This run uses the IHP SG13G2 PDK with a modified .lib file. The gates' delay, capacitance and power values were changed, so the results differ from those of the original IHP SG13G2. The other PDK files (.lef, .gds, wire RC) are unchanged.

[config.mk]
export PLATFORM = ihp-sg13g2
export DESIGN_NAME = wdt_kick_supervisor_flat
export DESIGN_NICKNAME = d
export VERILOG_FILES = /design/src/rtl/wdt_kick_supervisor_pkg.sv /design/src/rtl/wdt_kick_supervisor_if.sv /design/src/rtl/wdt_kick_supervisor_hb_collect.sv /design/src/rtl/wdt_kick_supervisor.sv /design/src/flat_wrapper.sv
export SDC_FILE = /design/constraint.sdc
export NUM_CORES = 1
export LEC_CHECK = 0
export ABC_CLOCK_PERIOD_IN_PS = 2600
export BUFFER_PORTS_ARGS = -buffer_cell sg13g2_buf_4
export CORE_AREA = 35 35 162 165
export DETAILED_ROUTE_END_ITERATION = 8
export DIE_AREA = 0 0 197 200
export GPL_ROUTABILITY_DRIVEN = 0
export LIB_FILES = /design/modified/sg13g2_stdcell_typ_1p20V_25C.lib
export PLACE_DENSITY_LB_ADDON = 0.05
export REMOVE_ABC_BUFFERS = 1
export SLEW_MARGIN = 20
export SYNTH_ARGS = -nofsm -noshare
export SYNTH_HDL_FRONTEND = slang
export SYNTH_SLANG_ARGS = --single-unit
[constraint.sdc]
create_clock -name clk -period 2.6 [get_ports clk]
set_clock_uncertainty 0.1 [all_clocks]
set_input_delay 0.52 -clock clk [delete_from_list [all_inputs] [get_ports clk]]
set_output_delay 0.52 -clock clk [all_outputs]
set_load 0.005 [all_outputs]
[src/rtl/wdt_kick_supervisor_pkg.sv]
// wdt_sup_pkg: shared types and constants for the watchdog kick supervisor.
// Optional feature macro used by the design: WDT_SUP_READBACK_EN.
package wdt_sup_pkg;

  typedef enum logic [2:0] {
    ST_IDLE   = 3'd0,
    ST_CFG    = 3'd1,
    ST_VERIFY = 3'd2,
    ST_ARMED  = 3'd3,
    ST_KICK   = 3'd4,
    ST_STARVE = 3'd5,
    ST_FAULT  = 3'd6,
    ST_CLEAR  = 3'd7
  } state_t;

  // Watchdog slave register map
  localparam logic [2:0] ADDR_STATUS  = 3'd0;
  localparam logic [2:0] ADDR_CONTROL = 3'd1;
  localparam logic [2:0] ADDR_PERIODL = 3'd2;
  localparam logic [2:0] ADDR_PERIODH = 3'd3;

  // Control word: bit0 irq enable, bit2 start
  localparam logic [15:0] CTRL_START_IRQ = 16'h0005;
  // Any write to PERIODL forces a reload of the watchdog counter
  localparam logic [15:0] KICK_DATA      = 16'h0000;
  // Writing STATUS clears the timeout flag
  localparam logic [15:0] STATUS_CLEAR   = 16'h0000;
  // STATUS bit reporting that the watchdog counter is running
  localparam int unsigned STATUS_RUN_BIT = 1;

  localparam logic [19:0] WDT_DEFAULT_PERIOD = 20'hF423F;

  // Width of a counter that must hold values 0..max_val (never below 1 bit)
  function automatic int unsigned cnt_width(input int unsigned max_val);
    return (max_val < 1) ? 1 : $clog2(max_val + 1);
  endfunction

  // States that perform exactly one access on the watchdog bus
  function automatic logic is_access(input state_t s);
    return (s == ST_CFG) || (s == ST_VERIFY) || (s == ST_KICK) || (s == ST_CLEAR);
  endfunction

endpackage

[src/rtl/wdt_kick_supervisor_if.sv]
// wdt_kick_supervisor_if: watchdog slave bus (16-bit registers, no wait states).
// Master side is the supervisor; slave side is the watchdog peripheral.
interface wdt_kick_supervisor_if;

  logic [2:0]  wdt_address;
  logic        wdt_chipselect;
  logic        wdt_write_n;
  logic [15:0] wdt_writedata;
  logic [15:0] wdt_readdata;
  logic        wdt_irq;

  modport master (
    output wdt_address,
    output wdt_chipselect,
    output wdt_write_n,
    output wdt_writedata,
    input  wdt_readdata,
    input  wdt_irq
  );

  modport slave (
    input  wdt_address,
    input  wdt_chipselect,
    input  wdt_write_n,
    input  wdt_writedata,
    output wdt_readdata,
    output wdt_irq
  );

endinterface

[src/rtl/wdt_kick_supervisor_hb_collect.sv]
// wdt_sup_hb_collect: heartbeat bookkeeping for the kick supervisor.
// Tracks which requesters checked in during the current window, the sticky
// mask of requesters that missed a window, and the window/gap counters.
module wdt_sup_hb_collect
  import wdt_sup_pkg::*;
#(
  parameter int unsigned N_REQ      = 4,
  parameter int unsigned HB_TIMEOUT = 800000,
  parameter int unsigned MIN_GAP    = 1000
) (
  input  logic             clk,
  input  logic             reset,
  input  state_t           state,
  input  logic [N_REQ-1:0] hb,
  input  logic             starve_entry,
  output logic             all_seen,
  output logic             gap_met,
  output logic             window_done,
  output logic [N_REQ-1:0] missing
);

  localparam int unsigned WIN_W = cnt_width(HB_TIMEOUT);
  localparam int unsigned GAP_W = cnt_width(MIN_GAP);
  localparam logic [WIN_W-1:0] WIN_LIMIT = WIN_W'(HB_TIMEOUT);
  localparam logic [GAP_W-1:0] GAP_LIMIT = GAP_W'(MIN_GAP);

  logic [N_REQ-1:0] seen_q;
  logic [WIN_W-1:0] window_q;
  logic [GAP_W-1:0] gap_q;

  // Accumulate heartbeats in ARMED; a pulse during KICK seeds the next window
  always_ff @(posedge clk or posedge reset) begin
    if (reset) begin
      seen_q <= '0;
    end else begin
      case (state)
        ST_ARMED: seen_q <= seen_q | hb;
        ST_KICK:  seen_q <= hb;
        default:  seen_q <= '0;
      endcase
    end
  end

  // Window and gap counters run only in ARMED, so they restart at zero on every entry
  always_ff @(posedge clk or posedge reset) begin
    if (reset) begin
      window_q <= '0;
      gap_q    <= '0;
    end else if (state == ST_ARMED) begin
      if (window_q != WIN_LIMIT) window_q <= window_q + WIN_W'(1);
      if (gap_q != GAP_LIMIT)    gap_q    <= gap_q + GAP_W'(1);
    end else begin
      window_q <= '0;
      gap_q    <= '0;
    end
  end

  // Sticky record of absent requesters, wiped only by the CLEAR recovery step
  always_ff @(posedge clk or posedge reset) begin
    if (reset) begin
      missing <= '0;
    end else if (state == ST_CLEAR) begin
      missing <= '0;
    end else if (starve_entry) begin
      missing <= missing | ~seen_q;
    end
  end

  assign all_seen    = &seen_q;
  assign gap_met     = (gap_q >= GAP_LIMIT);
  assign window_done = (window_q == WIN_LIMIT);

endmodule

[src/rtl/wdt_kick_supervisor.sv]
// wdt_kick_supervisor: bus master that configures and services the watchdog
// on behalf of N_REQ heartbeat requesters. The watchdog is kicked only after
// every requester has checked in; a missing heartbeat starves it on purpose.
// Optional readback verification of the start command: WDT_SUP_READBACK_EN.
module wdt_kick_supervisor
  import wdt_sup_pkg::*;
#(
  parameter int unsigned N_REQ      = 4,
  parameter int unsigned HB_TIMEOUT = 800000,
  parameter int unsigned MIN_GAP    = 1000
) (
  input  logic                        clk,
  input  logic                        reset,
  input  logic                        enable,
  input  logic [N_REQ-1:0]            hb,
  input  logic                        clear_fault,
  wdt_kick_supervisor_if.master       wdt,
  output logic [N_REQ-1:0]            missing,
  output logic [15:0]                 kick_count,
  output logic                        fault,
  output logic                        cfg_err
);

  state_t state_q, state_d;
  logic   enable_q;
  logic   all_seen, gap_met, window_done;
  logic   starve_entry;
  logic   access_start;
  logic [2:0]  bus_addr_d;
  logic [15:0] bus_data_d;
  logic        bus_wr_d;

`ifdef WDT_SUP_READBACK_EN
  logic [1:0] vcnt_q;
`else
  logic unused_readdata;
  assign unused_readdata = ^wdt.wdt_readdata;
`endif

  wdt_sup_hb_collect #(
    .N_REQ      (N_REQ),
    .HB_TIMEOUT (HB_TIMEOUT),
    .MIN_GAP    (MIN_GAP)
  ) u_hb_collect (
    .clk          (clk),
    .reset        (reset),
    .state        (state_q),
    .hb           (hb),
    .starve_entry (starve_entry),
    .all_seen     (all_seen),
    .gap_met      (gap_met),
    .window_done  (window_done),
    .missing      (missing)
  );

  // State register and enable edge detector
  always_ff @(posedge clk or posedge reset) begin
    if (reset) begin
      state_q  <= ST_IDLE;
      enable_q <= 1'b0;
    end else begin
      state_q  <= state_d;
      enable_q <= enable;
    end
  end

  // Next-state logic; dropping enable aborts everything except a latched FAULT
  always_comb begin
    state_d = state_q;
    if (!enable && (state_q != ST_FAULT)) begin
      state_d = ST_IDLE;
    end else begin
      case (state_q)
        ST_IDLE:   if (!enable_q) state_d = ST_CFG;
        ST_CFG: begin
`ifdef WDT_SUP_READBACK_EN
          state_d = ST_VERIFY;
`else
          state_d = ST_ARMED;
`endif
        end
        ST_VERIFY: begin
`ifdef WDT_SUP_READBACK_EN
          if (vcnt_q == 2'd2)
            state_d = wdt.wdt_readdata[STATUS_RUN_BIT] ? ST_ARMED : ST_FAULT;
`else
          state_d = ST_IDLE;
`endif
        end
        ST_ARMED: begin
          if (wdt.wdt_irq)                  state_d = ST_FAULT;
          else if (all_seen && gap_met)     state_d = ST_KICK;
          else if (window_done && !all_seen) state_d = ST_STARVE;
        end
        ST_KICK:   state_d = wdt.wdt_irq ? ST_FAULT : ST_ARMED;
        ST_STARVE: begin
          if (clear_fault)      state_d = ST_CLEAR;
          else if (wdt.wdt_irq) state_d = ST_FAULT;
        end
        ST_FAULT:  if (clear_fault) state_d = ST_CLEAR;
        ST_CLEAR:  state_d = ST_CFG;
        default:   state_d = ST_IDLE;
      endcase
    end
  end

  assign starve_entry = (state_q == ST_ARMED) && (state_d == ST_STARVE);

  // Bus command for the coming cycle; only the first cycle of an access state drives the bus
  always_comb begin
    access_start = is_access(state_d) && (state_d != state_q);
    bus_addr_d   = '0;
    bus_data_d   = '0;
    bus_wr_d     = 1'b0;
    if (access_start) begin
      case (state_d)
        ST_CFG: begin
          bus_addr_d = ADDR_CONTROL;
          bus_data_d = CTRL_START_IRQ;
          bus_wr_d   = 1'b1;
        end
        ST_VERIFY: bus_addr_d = ADDR_STATUS;
        ST_KICK: begin
          bus_addr_d = ADDR_PERIODL;
          bus_data_d = KICK_DATA;
          bus_wr_d   = 1'b1;
        end
        ST_CLEAR: begin
          bus_addr_d = ADDR_STATUS;
          bus_data_d = STATUS_CLEAR;
          bus_wr_d   = 1'b1;
        end
        default: ;
      endcase
    end
  end

  // Registered bus outputs, decoded from the next state so the access lines up with it
  always_ff @(posedge clk or posedge reset) begin
    if (reset) begin
      wdt.wdt_address    <= '0;
      wdt.wdt_chipselect <= 1'b0;
      wdt.wdt_write_n    <= 1'b1;
      wdt.wdt_writedata  <= '0;
    end else begin
      wdt.wdt_address    <= bus_addr_d;
      wdt.wdt_chipselect <= access_start;
      wdt.wdt_write_n    <= ~bus_wr_d;
      wdt.wdt_writedata  <= bus_data_d;
    end
  end

  // Kick counter (wraps) and fault flag, which trails the STARVE/FAULT state by one cycle
  always_ff @(posedge clk or posedge reset) begin
    if (reset) begin
      kick_count <= '0;
      fault      <= 1'b0;
    end else begin
      if (state_q == ST_KICK) kick_count <= kick_count + 16'd1;
      fault <= (state_q == ST_STARVE) || (state_q == ST_FAULT);
    end
  end

`ifdef WDT_SUP_READBACK_EN
  // Readback timing: read in VERIFY cycle 0, status sampled in VERIFY cycle 2
  always_ff @(posedge clk or posedge reset) begin
    if (reset) begin
      vcnt_q <= '0;
    end else if (state_q == ST_VERIFY) begin
      vcnt_q <= vcnt_q + 2'd1;
    end else begin
      vcnt_q <= '0;
    end
  end

  // Sticky configuration error, cleared only by reset
  always_ff @(posedge clk or posedge reset) begin
    if (reset) begin
      cfg_err <= 1'b0;
    end else if ((state_q == ST_VERIFY) && (state_d == ST_FAULT)) begin
      cfg_err <= 1'b1;
    end
  end
`else
  assign cfg_err = 1'b0;
`endif

endmodule

[src/flat_wrapper.sv]
// flat-port wrapper written by rule: the top's interface ports become plain ports
module wdt_kick_supervisor_flat import wdt_sup_pkg::*;
#(
  parameter int unsigned N_REQ      = 4,
  parameter int unsigned HB_TIMEOUT = 800000,
  parameter int unsigned MIN_GAP    = 1000
)
  (clk, reset, enable, hb, clear_fault, missing, kick_count, fault, cfg_err, wdt_wdt_address, wdt_wdt_chipselect, wdt_wdt_write_n, wdt_wdt_writedata, wdt_wdt_readdata, wdt_wdt_irq);
  wdt_kick_supervisor_if wdt_i ();
  input  logic clk;
  input  logic reset;
  input  logic enable;
  input  logic [N_REQ-1:0] hb;
  input  logic clear_fault;
  output logic [N_REQ-1:0] missing;
  output logic [15:0] kick_count;
  output logic fault;
  output logic cfg_err;
  output wire logic [$bits(wdt_i.wdt_address)-1:0] wdt_wdt_address;
  output wire logic [$bits(wdt_i.wdt_chipselect)-1:0] wdt_wdt_chipselect;
  output wire logic [$bits(wdt_i.wdt_write_n)-1:0] wdt_wdt_write_n;
  output wire logic [$bits(wdt_i.wdt_writedata)-1:0] wdt_wdt_writedata;
  input wire logic [$bits(wdt_i.wdt_readdata)-1:0] wdt_wdt_readdata;
  input wire logic [$bits(wdt_i.wdt_irq)-1:0] wdt_wdt_irq;
  assign wdt_wdt_address = wdt_i.wdt_address;
  assign wdt_wdt_chipselect = wdt_i.wdt_chipselect;
  assign wdt_wdt_write_n = wdt_i.wdt_write_n;
  assign wdt_wdt_writedata = wdt_i.wdt_writedata;
  assign wdt_i.wdt_readdata = wdt_wdt_readdata;
  assign wdt_i.wdt_irq = wdt_wdt_irq;
  wdt_kick_supervisor #(.N_REQ(N_REQ), .HB_TIMEOUT(HB_TIMEOUT), .MIN_GAP(MIN_GAP)) u_core (.clk(clk), .reset(reset), .enable(enable), .hb(hb), .clear_fault(clear_fault), .wdt(wdt_i), .missing(missing), .kick_count(kick_count), .fault(fault), .cfg_err(cfg_err));
endmodule
[ihp-sg13g2_excerpts/config.mk]
# From ihp-sg13g2/config.mk (excerpt)
# A value set with ?= is a default, which the design's own settings replace.
export DONT_USE_CELLS += \
sg13g2_lgcp_1 \
sg13g2_sighold \
sg13g2_slgcp_1 \
sg13g2_dfrbp_2
export IO_PLACER_V ?= Metal2
export IO_PLACER_H ?= Metal3
export CORE_MARGIN ?= 17.5
export PLACE_DENSITY ?= 0.65
export MIN_ROUTING_LAYER    ?= Metal2
export MAX_ROUTING_LAYER    ?= Metal5
[ihp-sg13g2_excerpts/tech.lef]
# From ihp-sg13g2/lef/sg13g2_tech.lef (excerpt)
LAYER Metal2
  TYPE ROUTING ;
  DIRECTION VERTICAL ;
  PITCH 0.48 ;
  WIDTH 0.20 ;
END Metal2
LAYER Metal3
  TYPE ROUTING ;
  DIRECTION HORIZONTAL ;
  PITCH 0.42 ;
  WIDTH 0.20 ;
END Metal3
LAYER Metal4
  TYPE ROUTING ;
  DIRECTION VERTICAL ;
  PITCH 0.48 ;
  WIDTH 0.20 ;
END Metal4
LAYER Metal5
  TYPE ROUTING ;
  DIRECTION HORIZONTAL ;
  PITCH 0.42 ;
  WIDTH 0.20 ;
END Metal5
# From ihp-sg13g2/lef/sg13g2_stdcell.lef (excerpt)
SITE CoreSite
  CLASS CORE ;
  SIZE 0.48 BY 3.78 ;
END CoreSite
[ihp-sg13g2_excerpts/setRC.tcl]
# From ihp-sg13g2/setRC.tcl (excerpt)
# Resistance in kohm and capacitance in pF, per um of wire. Final timing uses extracted values instead.
set_layer_rc -layer Metal2 -resistance 2.53519E-03 -capacitance 1.69121E-04
set_layer_rc -layer Metal3 -resistance 1.54329E-03 -capacitance 1.82832E-04
set_layer_rc -layer Metal4 -resistance 6.31424E-04 -capacitance 1.66454E-04
set_layer_rc -layer Metal5 -resistance 6.84051E-04 -capacitance 8.57431E-05
set_wire_rc -signal -resistance 2.07259E-03 -capacitance 1.73072E-04
set_wire_rc -clock -resistance 2.48603E-03 -capacitance 1.44812E-04
[ihp-sg13g2_excerpts/modified/cells.lib]
/* Modified .lib (not the original IHP SG13G2 values) */
/* Excerpt of the modified library that the flow read. Cells: for some kinds of gate, the type with
   the most instances after synthesis. It also covers part of the worst setup path after synthesis.
   Some of that path's arcs have their delay table, with only the index points near the path's slews
   and loads. Further tables are examples, with their first few index points only. Everything else
   is left out. */
/* /design/modified/sg13g2_stdcell_typ_1p20V_25C.lib (modified) */
library (sg13g2_stdcell_typ_1p20V_25C) {
  delay_model : table_lookup;
  capacitive_load_unit (1,pf);
  leakage_power_unit : "1pW";
  time_unit : "1ns";
  voltage_unit : "1V";
  nom_voltage : 1.2;
  power_lut_template (POWER_7x7ds1) {
    variable_1 : input_transition_time;
    variable_2 : total_output_net_capacitance;
  }
  lu_table_template (TIMING_DELAY_7x7ds1) {
    variable_1 : input_net_transition;
    variable_2 : total_output_net_capacitance;
  }
  power_lut_template (passive_POWER_7x1ds1) {
    variable_1 : input_transition_time;
  }
  cell (sg13g2_a21oi_1) {
    area : 9.072;
    cell_leakage_power : 128.214;
    pin (Y) {
      direction : "output";
      function : "!((A1*A2)+B1)";
      timing () {
        related_pin : "A1";
        timing_sense : negative_unate;
        timing_type : combinational;
        cell_rise (TIMING_DELAY_7x7ds1) {
          index_1 ("0.0186, 0.0966");
          index_2 ("0.001, 0.0234, 0.039");
          values ( \
            "0.0483175, 0.184064, 0.276798", \
            "0.0748272, 0.217497, 0.310668" \
          );
        }
      }
    }
    pin (A1) {
      direction : "input";
      capacitance : 0.0020796;
    }
    pin (A2) {
      direction : "input";
      capacitance : 0.00210415;
    }
    pin (B1) {
      direction : "input";
      capacitance : 0.00198602;
    }
  }
  cell (sg13g2_and2_1) {
    area : 9.072;
    cell_leakage_power : 261.459;
    pin (X) {
      direction : "output";
      function : "(A*B)";
    }
    pin (A) {
      direction : "input";
      capacitance : 0.00221203;
    }
    pin (B) {
      direction : "input";
      capacitance : 0.00220642;
    }
  }
  cell (sg13g2_and4_2) {
    area : 16.3296;
    pin (X) {
      direction : "output";
      function : "(A*B*C*D)";
      timing () {
        related_pin : "B";
        timing_sense : positive_unate;
        timing_type : combinational;
        cell_rise (TIMING_DELAY_7x7ds1) {
          index_1 ("0.0186, 0.0966");
          index_2 ("0.001, 0.0468");
          values ( \
            "0.240006, 0.393254", \
            "0.287633, 0.440782" \
          );
        }
      }
    }
    pin (A) {
      direction : "input";
      capacitance : 0.00206509;
    }
    pin (B) {
      direction : "input";
      capacitance : 0.00216854;
    }
    pin (C) {
      direction : "input";
      capacitance : 0.00216664;
    }
    pin (D) {
      direction : "input";
      capacitance : 0.00217248;
    }
  }
  cell (sg13g2_buf_1) {
    area : 7.2576;
    cell_leakage_power : 194.158;
    pin (X) {
      direction : "output";
      function : "A";
    }
    pin (A) {
      direction : "input";
      capacitance : 0.00156174;
    }
  }
  cell (sg13g2_buf_4) {
    area : 14.5152;
    pin (X) {
      direction : "output";
      function : "A";
      timing () {
        related_pin : "A";
        timing_sense : positive_unate;
        timing_type : combinational;
        cell_fall (TIMING_DELAY_7x7ds1) {
          index_1 ("0.0186, 0.0966");
          index_2 ("0.001, 0.0936, 0.156");
          values ( \
            "0.0793046, 0.16084, 0.205815", \
            "0.126803, 0.20962, 0.254794" \
          );
        }
      }
    }
    pin (A) {
      direction : "input";
      capacitance : 0.00255448;
    }
  }
  cell (sg13g2_dfrbpq_1) {
    area : 48.9888;
    cell_leakage_power : 597.304;
    pin (Q) {
      direction : "output";
      function : "IQ";
      timing () {
        related_pin : "CLK";
        timing_sense : non_unate;
        timing_type : rising_edge;
        cell_rise (TIMING_DELAY_7x7ds1) {
          index_1 ("0.0186, 0.0966, 0.174");
          index_2 ("0.001, 0.0234, 0.039");
          values ( \
            "0.181322, 0.257005, 0.307252", \
            "0.224904, 0.301254, 0.351635", \
            "0.25468, 0.33089, 0.381258" \
          );
        }
      }
    }
    pin (CLK) {
      direction : "input";
      capacitance : 0.00265889;
      internal_power () {
        rise_power (passive_POWER_7x1ds1) {
          index_1 ("0.0186, 0.0966");
          values ( \
            "0.0146922, 0.0141785" \
          );
        }
      }
    }
    pin (D) {
      direction : "input";
      capacitance : 0.00136284;
    }
    pin (RESET_B) {
      direction : "input";
      capacitance : 0.00488319;
    }
    ff (IQ,IQN) {
      clear : "RESET_B'";
      clocked_on : "CLK";
      next_state : "D";
    }
  }
  cell (sg13g2_inv_1) {
    area : 5.4432;
    cell_leakage_power : 109.626;
    pin (Y) {
      direction : "output";
      function : "!(A)";
      timing () {
        related_pin : "A";
        timing_sense : negative_unate;
        timing_type : combinational;
        cell_rise (TIMING_DELAY_7x7ds1) {
          index_1 ("0.0186, 0.0966");
          index_2 ("0.001, 0.0234");
          values ( \
            "0.0324922, 0.134137", \
            "0.0629368, 0.201259" \
          );
        }
      }
    }
    pin (A) {
      direction : "input";
      capacitance : 0.00203589;
    }
  }
  cell (sg13g2_nand2_1) {
    area : 7.2576;
    cell_leakage_power : 165.741;
    pin (Y) {
      direction : "output";
      function : "!(A*B)";
    }
    pin (A) {
      direction : "input";
      capacitance : 0.00202015;
    }
    pin (B) {
      direction : "input";
      capacitance : 0.00208468;
    }
  }
  cell (sg13g2_nand4_1) {
    area : 10.8864;
    pin (Y) {
      direction : "output";
      function : "!(A*B*C*D)";
      timing () {
        related_pin : "C";
        timing_sense : negative_unate;
        timing_type : combinational;
        cell_fall (TIMING_DELAY_7x7ds1) {
          index_1 ("0.0186, 0.0966");
          index_2 ("0.001, 0.0234, 0.039");
          values ( \
            "0.099779, 0.323964, 0.478322", \
            "0.132098, 0.361749, 0.516633" \
          );
        }
      }
      timing () {
        related_pin : "D";
        timing_sense : negative_unate;
        timing_type : combinational;
        cell_fall (TIMING_DELAY_7x7ds1) {
          index_1 ("0.174, 0.3294");
          index_2 ("0.001, 0.0234");
          values ( \
            "0.15939, 0.394929", \
            "0.192137, 0.446059" \
          );
        }
      }
    }
    pin (A) {
      direction : "input";
      capacitance : 0.00200972;
    }
    pin (B) {
      direction : "input";
      capacitance : 0.00210724;
    }
    pin (C) {
      direction : "input";
      capacitance : 0.00212035;
    }
    pin (D) {
      direction : "input";
      capacitance : 0.00209954;
    }
  }
  cell (sg13g2_nor2_1) {
    area : 7.2576;
    cell_leakage_power : 111.947;
    pin (Y) {
      direction : "output";
      function : "!(A+B)";
      internal_power () {
        related_pin : "B";
        rise_power (POWER_7x7ds1) {
          index_1 ("0.0186, 0.0966, 0.174");
          index_2 ("0.001, 0.0234");
          values ( \
            "0.00311319, 0.00369548", \
            "0.00299693, 0.00334247", \
            "0.00321169, 0.00331164" \
          );
        }
      }
    }
    pin (A) {
      direction : "input";
      capacitance : 0.00246295;
    }
    pin (B) {
      direction : "input";
      capacitance : 0.00236444;
    }
  }
  cell (sg13g2_nor4_2) {
    area : 21.7728;
    pin (Y) {
      direction : "output";
      function : "!(A+B+C+D)";
      timing () {
        related_pin : "A";
        timing_sense : negative_unate;
        timing_type : combinational;
        cell_rise (TIMING_DELAY_7x7ds1) {
          index_1 ("0.0186, 0.0966");
          index_2 ("0.001, 0.0468, 0.078");
          values ( \
            "0.164582, 0.571449, 0.844331", \
            "0.202257, 0.609938, 0.8838" \
          );
        }
      }
    }
    pin (A) {
      direction : "input";
      capacitance : 0.00466469;
    }
    pin (B) {
      direction : "input";
      capacitance : 0.0046309;
    }
    pin (C) {
      direction : "input";
      capacitance : 0.00459437;
    }
    pin (D) {
      direction : "input";
      capacitance : 0.00448252;
    }
  }
  cell (sg13g2_o21ai_1) {
    area : 9.072;
    cell_leakage_power : 155.767;
    pin (Y) {
      direction : "output";
      function : "!((A1+A2)*B1)";
      timing () {
        related_pin : "A1";
        timing_sense : negative_unate;
        timing_type : combinational;
        cell_rise (TIMING_DELAY_7x7ds1) {
          index_1 ("0.0186, 0.0966, 0.174");
          index_2 ("0.001, 0.0234");
          values ( \
            "0.112962, 0.37793", \
            "0.161139, 0.432694", \
            "0.192464, 0.479563" \
          );
        }
      }
    }
    pin (A1) {
      direction : "input";
      capacitance : 0.00340527;
    }
    pin (A2) {
      direction : "input";
      capacitance : 0.00337401;
    }
    pin (B1) {
      direction : "input";
      capacitance : 0.00324173;
    }
  }
  cell (sg13g2_or2_1) {
    area : 9.072;
    cell_leakage_power : 122.938;
    pin (X) {
      direction : "output";
      function : "(A+B)";
      timing () {
        related_pin : "A";
        timing_sense : positive_unate;
        timing_type : combinational;
        cell_rise (TIMING_DELAY_7x7ds1) {
          index_1 ("0.0186, 0.0966");
          index_2 ("0.001, 0.0234, 0.039");
          values ( \
            "0.0552394, 0.119894, 0.162459", \
            "0.0916598, 0.156827, 0.199444" \
          );
        }
      }
    }
    pin (A) {
      direction : "input";
      capacitance : 0.00175281;
    }
    pin (B) {
      direction : "input";
      capacitance : 0.00163096;
    }
  }
  cell (sg13g2_tielo) {
    area : 7.2576;
    cell_leakage_power : 111.647;
    pin (L_LO) {
      direction : "output";
      function : "0";
    }
  }
  cell (sg13g2_xnor2_1) {
    area : 14.5152;
    cell_leakage_power : 436.278;
    pin (Y) {
      direction : "output";
      function : "!(A^B)";
      timing () {
        related_pin : "A";
        timing_sense : non_unate;
        timing_type : combinational;
        cell_rise (TIMING_DELAY_7x7ds1) {
          index_1 ("0.0186, 0.0966");
          index_2 ("0.001, 0.0234, 0.039");
          values ( \
            "0.0549401, 0.188279, 0.27911", \
            "0.0827572, 0.220769, 0.311968" \
          );
        }
      }
      internal_power () {
        related_pin : "B";
        rise_power (POWER_7x7ds1) {
          index_1 ("0.0186, 0.0966, 0.174");
          index_2 ("0.001, 0.0234, 0.039");
          values ( \
            "0.00588645, 0.00586198, 0.00572844", \
            "0.00563693, 0.00575359, 0.00572524", \
            "0.00564106, 0.0057639, 0.00572321" \
          );
        }
      }
    }
    pin (A) {
      direction : "input";
      capacitance : 0.00489096;
    }
    pin (B) {
      direction : "input";
      capacitance : 0.00442683;
    }
  }
}
# results with the modified .lib
After elaboration in Yosys (flattened, before gate mapping)
Cells that the tools add are included.
{"block": "op_classes", "n_eq_ne": 19, "addsub": 3, "n_bitwise": 4, "n_reduce_logical": 15, "muxes": 23, "n_lt_le_gt_ge": 1}
{"operator": "20-bit 2-to-1 mux", "count": 2}
{"operator": "3-bit 2-to-1 mux", "count": 11}
{"operator": "3-bit one-hot mux with 8 select lines", "count": 1}
{"operator": "3-bit equality test (second input constant)", "count": 7}
{"operator": "20-bit by 1-bit adder with 20-bit output (second input constant)", "count": 1}
{"operator": "20-bit equality test (second input constant)", "count": 1}
{"operator": "10-bit 2-to-1 mux", "count": 2}
{"operator": "20-bit inequality test (second input constant)", "count": 1}
{"operator": "16-bit by 1-bit adder with 16-bit output (second input constant)", "count": 1}
{"operator": "16-bit 2-to-1 mux", "count": 1}
{"operator": "10-bit by 1-bit adder with 10-bit output (second input constant)", "count": 1}
{"operator": "10-bit >= comparator (second input constant)", "count": 1}
{"operator": "10-bit inequality test (second input constant)", "count": 1}
{"operator": "3-bit by 2-bit equality test with 1-bit output (second input constant)", "count": 3}
{"operator": "4-bit 2-to-1 mux", "count": 2}
{"operator": "4-bit OR", "count": 2}
{"operator": "4-bit one-hot mux with 2 select lines", "count": 1}
{"operator": "3-bit by 1-bit equality test with 1-bit output (second input constant)", "count": 2}
{"operator": "1-bit logical AND", "count": 5}
{"operator": "1-bit logical OR", "count": 4}
{"operator": "2-bit inequality test (second input constant)", "count": 2}
{"operator": "4-bit inverter", "count": 1}
{"operator": "2-bit one-hot mux with 2 select lines", "count": 1}
{"operator": "4-bit AND reduction", "count": 1}
{"operator": "8 further kinds", "count": 10}
{"block": "totals", "output_inout_bits": 43, "register_bits": 80, "wordCells": 77, "input_bits": 25}

Depth between registers and ports, before layout
{"block": "logic_depth", "depth_word": 15, "depth_mapped": 7, "ltp_nobuf": 6}

Hierarchy
A second synthesis with hierarchy kept.
{"block": "hier_totals", "hier_cells": 337, "hier_area_um2": 5740.7}
{"mod": "wdt_sup_hb_collect", "instances": 1, "seq_area_each_um2": 1861.6, "cells_each": 193, "area_per_inst_um2": 3376.6}
{"mod": "wdt_kick_supervisor", "instances": 1, "seq_area_each_um2": 1224.7, "cells_each": 144, "area_per_inst_um2": 2364.1}

Worst setup path before layout
Ideal clock, no wire load.
{"block": "synth_path", "kind": "register to register", "from": "register u_core.u_hb_collect.window_q[0]", "to": "register u_core.u_hb_collect.window_q[19]", "stages_incl_launch_ff": 7, "period_less_slack_ps": 1760, "setup_ps": 166, "t_required_ps": 2334, "setup_slack_ps": 840, "path_buffers": 1, "arrival_time_ps": 1494, "cell_sequence": "dfrbpq_1 and4_2 nand4_1 buf_4 nor4_2 nand4_1 o21ai_1"}
{"block": "synth_between", "elab_chain_cells": 3, "elab_cells_between_ends": 5, "classes_between": "add/sub (1); eq/ne (2); mux (2)"}
{"element": "from (decl)", "line": "wdt_kick_supervisor_hb_collect.sv:28", "text": "logic [WIN_W-1:0] window_q;"}
{"element": "from (signal assigned)", "line": "wdt_kick_supervisor_hb_collect.sv:50", "text": "if (window_q != WIN_LIMIT) window_q <= window_q + WIN_W'(1);"}
{"element": "20-bit by 1-bit adder with 20-bit output", "line": "wdt_kick_supervisor_hb_collect.sv:50"}
{"element": "20-bit 2-to-1 mux", "line": "wdt_kick_supervisor_hb_collect.sv:50"}
{"element": "20-bit 2-to-1 mux", "line": "wdt_kick_supervisor_hb_collect.sv:49", "text": "end else if (state == ST_ARMED) begin"}
Parallel ways exist; a longest one is shown, timed or not. The select of a mux whose other input is x is not followed.
A chain may end at the register's enable or synchronous reset.

Worst setup path after layout
{"block": "layout_path", "from": "register u_core.u_hb_collect.window_q[2]", "to": "register u_core.u_hb_collect.window_q[13]"}
The elaborated chain is that of the path after synthesis.

Cells and area after synthesis, for the excerpt's cell types
{"cell": "dfrbpq_1", "count": 63, "area_um2": 3086.3}
{"cell": "nor2_1", "count": 45, "area_um2": 326.6}
{"cell": "nand2_1", "count": 26, "area_um2": 188.7}
{"cell": "xnor2_1", "count": 25, "area_um2": 362.9}
{"cell": "buf_1", "count": 22, "area_um2": 159.7}
{"cell": "inv_1", "count": 12, "area_um2": 65.3}
{"cell": "a21oi_1", "count": 9, "area_um2": 81.6}
{"cell": "nand4_1", "count": 8, "area_um2": 87.1}
{"cell": "o21ai_1", "count": 8, "area_um2": 72.6}
{"cell": "and2_1", "count": 4, "area_um2": 36.3}
{"cell": "or2_1", "count": 3, "area_um2": 27.2}
{"cell": "nor4_2", "count": 2, "area_um2": 43.5}
{"cell": "and4_2", "count": 1, "area_um2": 16.3}
{"cell": "buf_4", "count": 1, "area_um2": 14.5}
{"cell": "tielo", "count": 1, "area_um2": 7.3}
{"cell": "types not in the excerpt (17)", "count": 81, "area_um2": 928.9}
{"cell": "total", "count": 311, "area_um2": 5504.9}

Slew, load and delay along the worst setup path after synthesis
Ideal clock, no wire load.
{"block": "synth_launch", "kind": "register to register", "launch_clock_arrival_ns": 0.0000}
{"cell": "dfrbpq_1", "arc": "CLK to Q", "edges": "rise to rise", "input_transition_ns": 0.0000, "fanout": 6, "output_load_pF": 0.0158, "cell_delay_ns": 0.2209, "out_arrival_ns": 0.2209}
{"cell": "and4_2", "arc": "B to X", "edges": "rise to rise", "input_transition_ns": 0.0859, "fanout": 5, "output_load_pF": 0.0130, "cell_delay_ns": 0.3214, "out_arrival_ns": 0.5423}
{"cell": "nand4_1", "arc": "C to Y", "edges": "rise to fall", "input_transition_ns": 0.0951, "fanout": 1, "output_load_pF": 0.0024, "cell_delay_ns": 0.1463, "out_arrival_ns": 0.6886}
{"cell": "buf_4", "arc": "A to X", "edges": "fall to fall", "input_transition_ns": 0.0912, "fanout": 6, "output_load_pF": 0.0188, "cell_delay_ns": 0.1395, "out_arrival_ns": 0.8281}
{"cell": "nor4_2", "arc": "A to Y", "edges": "fall to rise", "input_transition_ns": 0.0402, "fanout": 4, "output_load_pF": 0.0110, "cell_delay_ns": 0.2636, "out_arrival_ns": 1.0917}
{"cell": "nand4_1", "arc": "D to Y", "edges": "rise to fall", "input_transition_ns": 0.2416, "fanout": 2, "output_load_pF": 0.0053, "cell_delay_ns": 0.2205, "out_arrival_ns": 1.3122}
{"cell": "o21ai_1", "arc": "A1 to Y", "edges": "fall to rise", "input_transition_ns": 0.1371, "fanout": 1, "output_load_pF": 0.0014, "cell_delay_ns": 0.1820, "out_arrival_ns": 1.4942}
{"block": "synth_path_end", "arrival_time_ns": 1.4942, "t_required_ns": 2.3338, "setup_slack_ns": 0.8396}

# results with the modified .lib
==> flow_metrics.py <==
metrics = {
    "clock_tree": {
        "clk_transition_reported_paths_ns": 0.04,
        "tritoncts": "built",
        "clkSinkCount": 63,
        "ctsLongestPathBuffers": 2,
        "cts_setup_buffers": 0,
        "cts_buffers": 17,
        "hold_buffers": 0,
        "cts_resized": 0,
        "clk_latency_ns": 0.38,
        "clockRootBuffer": "buf_4",
        "cts-htree-levels": 4,
    },
    "setup_path": {
        "reg2reg_from": "u_core.u_hb_collect.window_q[2]$_DFFE_PP0P_",
        "arrival_ns": 2.17,
        "endpoint_kind": "register",
        "path_class": "reg -> reg",
        "crit_start": "u_core.u_hb_collect.window_q[2]$_DFFE_PP0P_",
        "path_cells": "and4_2, nand4_1, buf_1, nor3_1, nand3_1, xor2_1, nor2_1",
        "cp-start-kind": "register",
        "critical-path-max-stage-delay_ns": 0.38,
        "critPathMaxFanout": 5,
        "critPathRequiredTime_ns": 2.73,
        "cp_slowest_cell": "and4_2",
    },
    "timing": {
        "hold_violations": 0,
        "setup_viol": 0,
        "tightest_slew_ns": 0.4363,
        "rsz0062_at_grt": "false",
        "drv_fanout": 1,
        "fin_tns_setup_ns": 0,
        "post-route-min-period_ns": 2.037,
        "drv_slew": 0,
        "period_share_pct": 78.34,
        "relSlewSlack_pct": 82.60,
        "max_freq_mhz": 491.0,
    },
    "power": {
        "ir_worst_vdd_v": 0.007212,
        "comb_power_share_pct": 3.5,
        "p_leak_nw": 1157,
        "power.density_nw_per_um2": 394.0,
        "clkPwrFrac_pct": 26.9,
        "seqPwrFrac_pct": 69.7,
        "swShare_pct": 11.53,
        "total_power_mw": 2.554,
        "switching_power_mw": 0.2945,
        "internal_power_mw": 2.259,
    },
    "floorplan": {
        "row_count": 33,
        "die-area_sq_um": 39400,
        "io_pins": 68,
        "die_y_um": 200,
        "tapCellCount": 0,
        "initial_utilization_pct": 34.83,
        "core-area_sq_um": 15810,
        "die_x_um": 197,
    },
    "global_routing": {
        "first_global_vias": 2296,
        "antenna_found_initial": 0,
        "grt_usage_pct": 3.505,
        "grt_pass1_wl_um": 15260,
        "grt_max_degree": 17,
        "grt_remaining_overflow": 0,
    },
    "routing": {
        "wl_metal2_um": 5249,
        "dr_total_vias": 2118,
        "wl_per_cell_um": 26.24,
        "wl_um": 9868,
        "ant_nets": 0,
        "dr_wl_metal3_um": 4573,
        "viasPerCell": 5.633,
        "drc": 0,
        "wl_metal4_um": 44,
        "dr.pass1.iters": 4,
        "first_iter_violations": 51,
    },
    "place": {
        "portBuffers": 35,
        "placedCellCount": 358,
        "dp_hpwl_um": 7693,
    },
    "status": {
        "status": "finished with violations",
        "violations": "max-fanout violations",
    },
    "logic_synthesis": {
        "post_synth_num_cell_types": 32,
        "ys_ff_latch": 63,
        "ys_warn_count": 1,
        "synth_seq_area_share_pct": 56.06,
        "avgSynthCellArea_sq_um": 17.70,
        "syn_area_sq_um": 5505,
        "postSynthCellCount": 311,
    },
    "final_layout": {
        "final_net_count": 402,
        "areaGrowthSynthToFinish_pct": 17.77,
        "drive_gt1_share_pct": 16.22,
        "instances_no_fill": 376,
        "antennaDiodeCount": 0,
        "postLayoutCoreUtil_pct": 41.01,
        "fill_cells": 971,
    },
    "hold_path": {
        "min_from": "enable",
        "worstHoldPathType": "in -> reg",
    },
    "run": {
        "maxCapViolCount": 0,
    },
}
## routing by layer
metal	part of all wire (%)	vias up	track usage, %
Metal1	-	1180	-
Metal2	53	931	8.265
Metal5	0	-	0
Metal3	46	7	5.992
Metal4	0.45	0	0
## metrics by stage
step	hold WS, ns	setup slack [ns]	instance area [sq um]
global placement	0.2059	0.5749	6076
detailed placement	0.2052	0.5837	6076
global route	0.1177	0.3484	6483
finish	0.1582	0.5632	6483
floorplan	0.2015	0.03814	5407
CTS	0.1397	0.5648	6483
## final timing paths
check	cells after the start	slack (ns)	to
max	7	0.56	u_core.u_hb_collect.window_q[13]$_DFFE_PP0P_
min	1	0.16	u_core.enable_q$_DFF_PP0_
max reg2reg	7	0.56	u_core.u_hb_collect.window_q[13]$_DFFE_PP0P_
min reg2reg	1	0.22	u_core.kick_count[15]$_DFFE_PP0P_
max in group asynchronous	4	1.21	u_core.wdt.wdt_chipselect$_DFF_PP0_
min in group asynchronous	2	0.49	u_core.kick_count[13]$_DFFE_PP0P_
## cells by family (layout without fill, tap and decap cells)
logic type | after synthesis | count (layout) | synth area share (%)
compound gates | 22 | 22 | 4.020
xor+xnor | 45 | 45 | 11.87
buf+inv | 37 | 87 | 4.944
simple gates | 143 | 143 | 22.97
other cells | 1 | 16 | 0.1318
flops | 63 | 63 | 56.06
## critical path: cells and delay by family (launching register included)
family	cells	cell delay, ns
xor gates and xnor gates	1	0.12
buffers and inverters	1	0.20
DFF	1	0.27
and+or+nand+nor	5	1.20
## sequential cells by signal, summed over array words and instances (netlist names), 3 cells and up
signal                        flops
u_core.kick_count                16
u_core.state_q                    3
u_core.u_hb_collect.gap_q        10
u_core.u_hb_collect.missing       4
u_core.u_hb_collect.seen_q        4
u_core.u_hb_collect.window_q     20
## layout make-up
type | instances | area (sq um) | area share (%)
multi-input cells | 210 | 2139 | 33.00
tie cells | 16 | 116.1 | 1.791
inverters | 12 | 65.32 | 1.008
clock buffers | 18 | 406.4 | 6.269
flip-flops and latches | 63 | 3086 | 47.61
repair buffers | 57 | 669.5 | 10.33
## power groups by stage
stage                     clock network [mW]  registers [mW]  logic, mW
after floorplan                            0            1.81     0.0375
after global placement                     0            1.80     0.0905
after detailed placement                   0            1.80     0.0897
after CTS                              0.710            1.78     0.0903
after global routing                   0.748            1.78      0.102
final                                  0.686            1.78     0.0882
## Yosys cell counts
| library cell | n | area, sq um |
|---|---|---|
| dfrbpq_1 | 63 | 3086 |
| nor2_1 | 45 | 326.6 |
| nand2_1 | 26 | 188.7 |
| xnor2_1 | 25 | 362.9 |
| buf_1 | 22 | 159.7 |
| xor2_1 | 20 | 290.3 |
| nand3_1 | 16 | 145.2 |
| nand2b_1 | 13 | 117.9 |
| inv_1 | 12 | 65.32 |
| a21oi_1 | 9 | 81.65 |
| nor3_1 | 9 | 81.65 |
| nand4_1 | 8 | 87.09 |
| o21ai_1 | 8 | 72.58 |
| and2_1 | 4 | 36.29 |
| nor4_1 | 4 | 43.55 |
| a221oi_1 | 3 | 43.55 |
| and4_1 | 3 | 43.55 |
| or2_1 | 3 | 27.22 |
| and3_1 | 2 | 25.40 |
| nor2b_1 | 2 | 18.14 |
| nor4_2 | 2 | 43.55 |
| or2_2 | 2 | 21.77 |
| a21o_1 | 1 | 12.70 |
| a22oi_1 | 1 | 10.85 |
| and3_2 | 1 | 12.70 |
| and4_2 | 1 | 16.33 |
| buf_2 | 1 | 9.072 |
| buf_4 | 1 | 14.52 |
| buf_8 | 1 | 23.59 |
| nand2b_2 | 1 | 14.52 |
| or4_1 | 1 | 14.52 |
| tielo | 1 | 7.258 |
## layout by cell type, fill, tap and decap left out
master,n
dfrbpq_1,63
nor2_1,45
buf_4,37
nand2_1,26
xnor2_1,25
buf_1,21
xor2_1,20
nand3_1,16
tielo,16
buf_8,16
nand2b_1,13
inv_1,12
nor3_1,9
a21oi_1,9
nand4_1,8
o21ai_1,8
nor4_1,4
and2_1,4
a221oi_1,3
or2_1,3
and4_1,3
nor2b_1,2
or2_2,2
and3_1,2
nor4_2,2
or4_1,1
a22oi_1,1
and4_2,1
nand2b_2,1
a21o_1,1
and3_2,1
buf_2,1
Note: power is estimated with default switching activity, not from simulation.
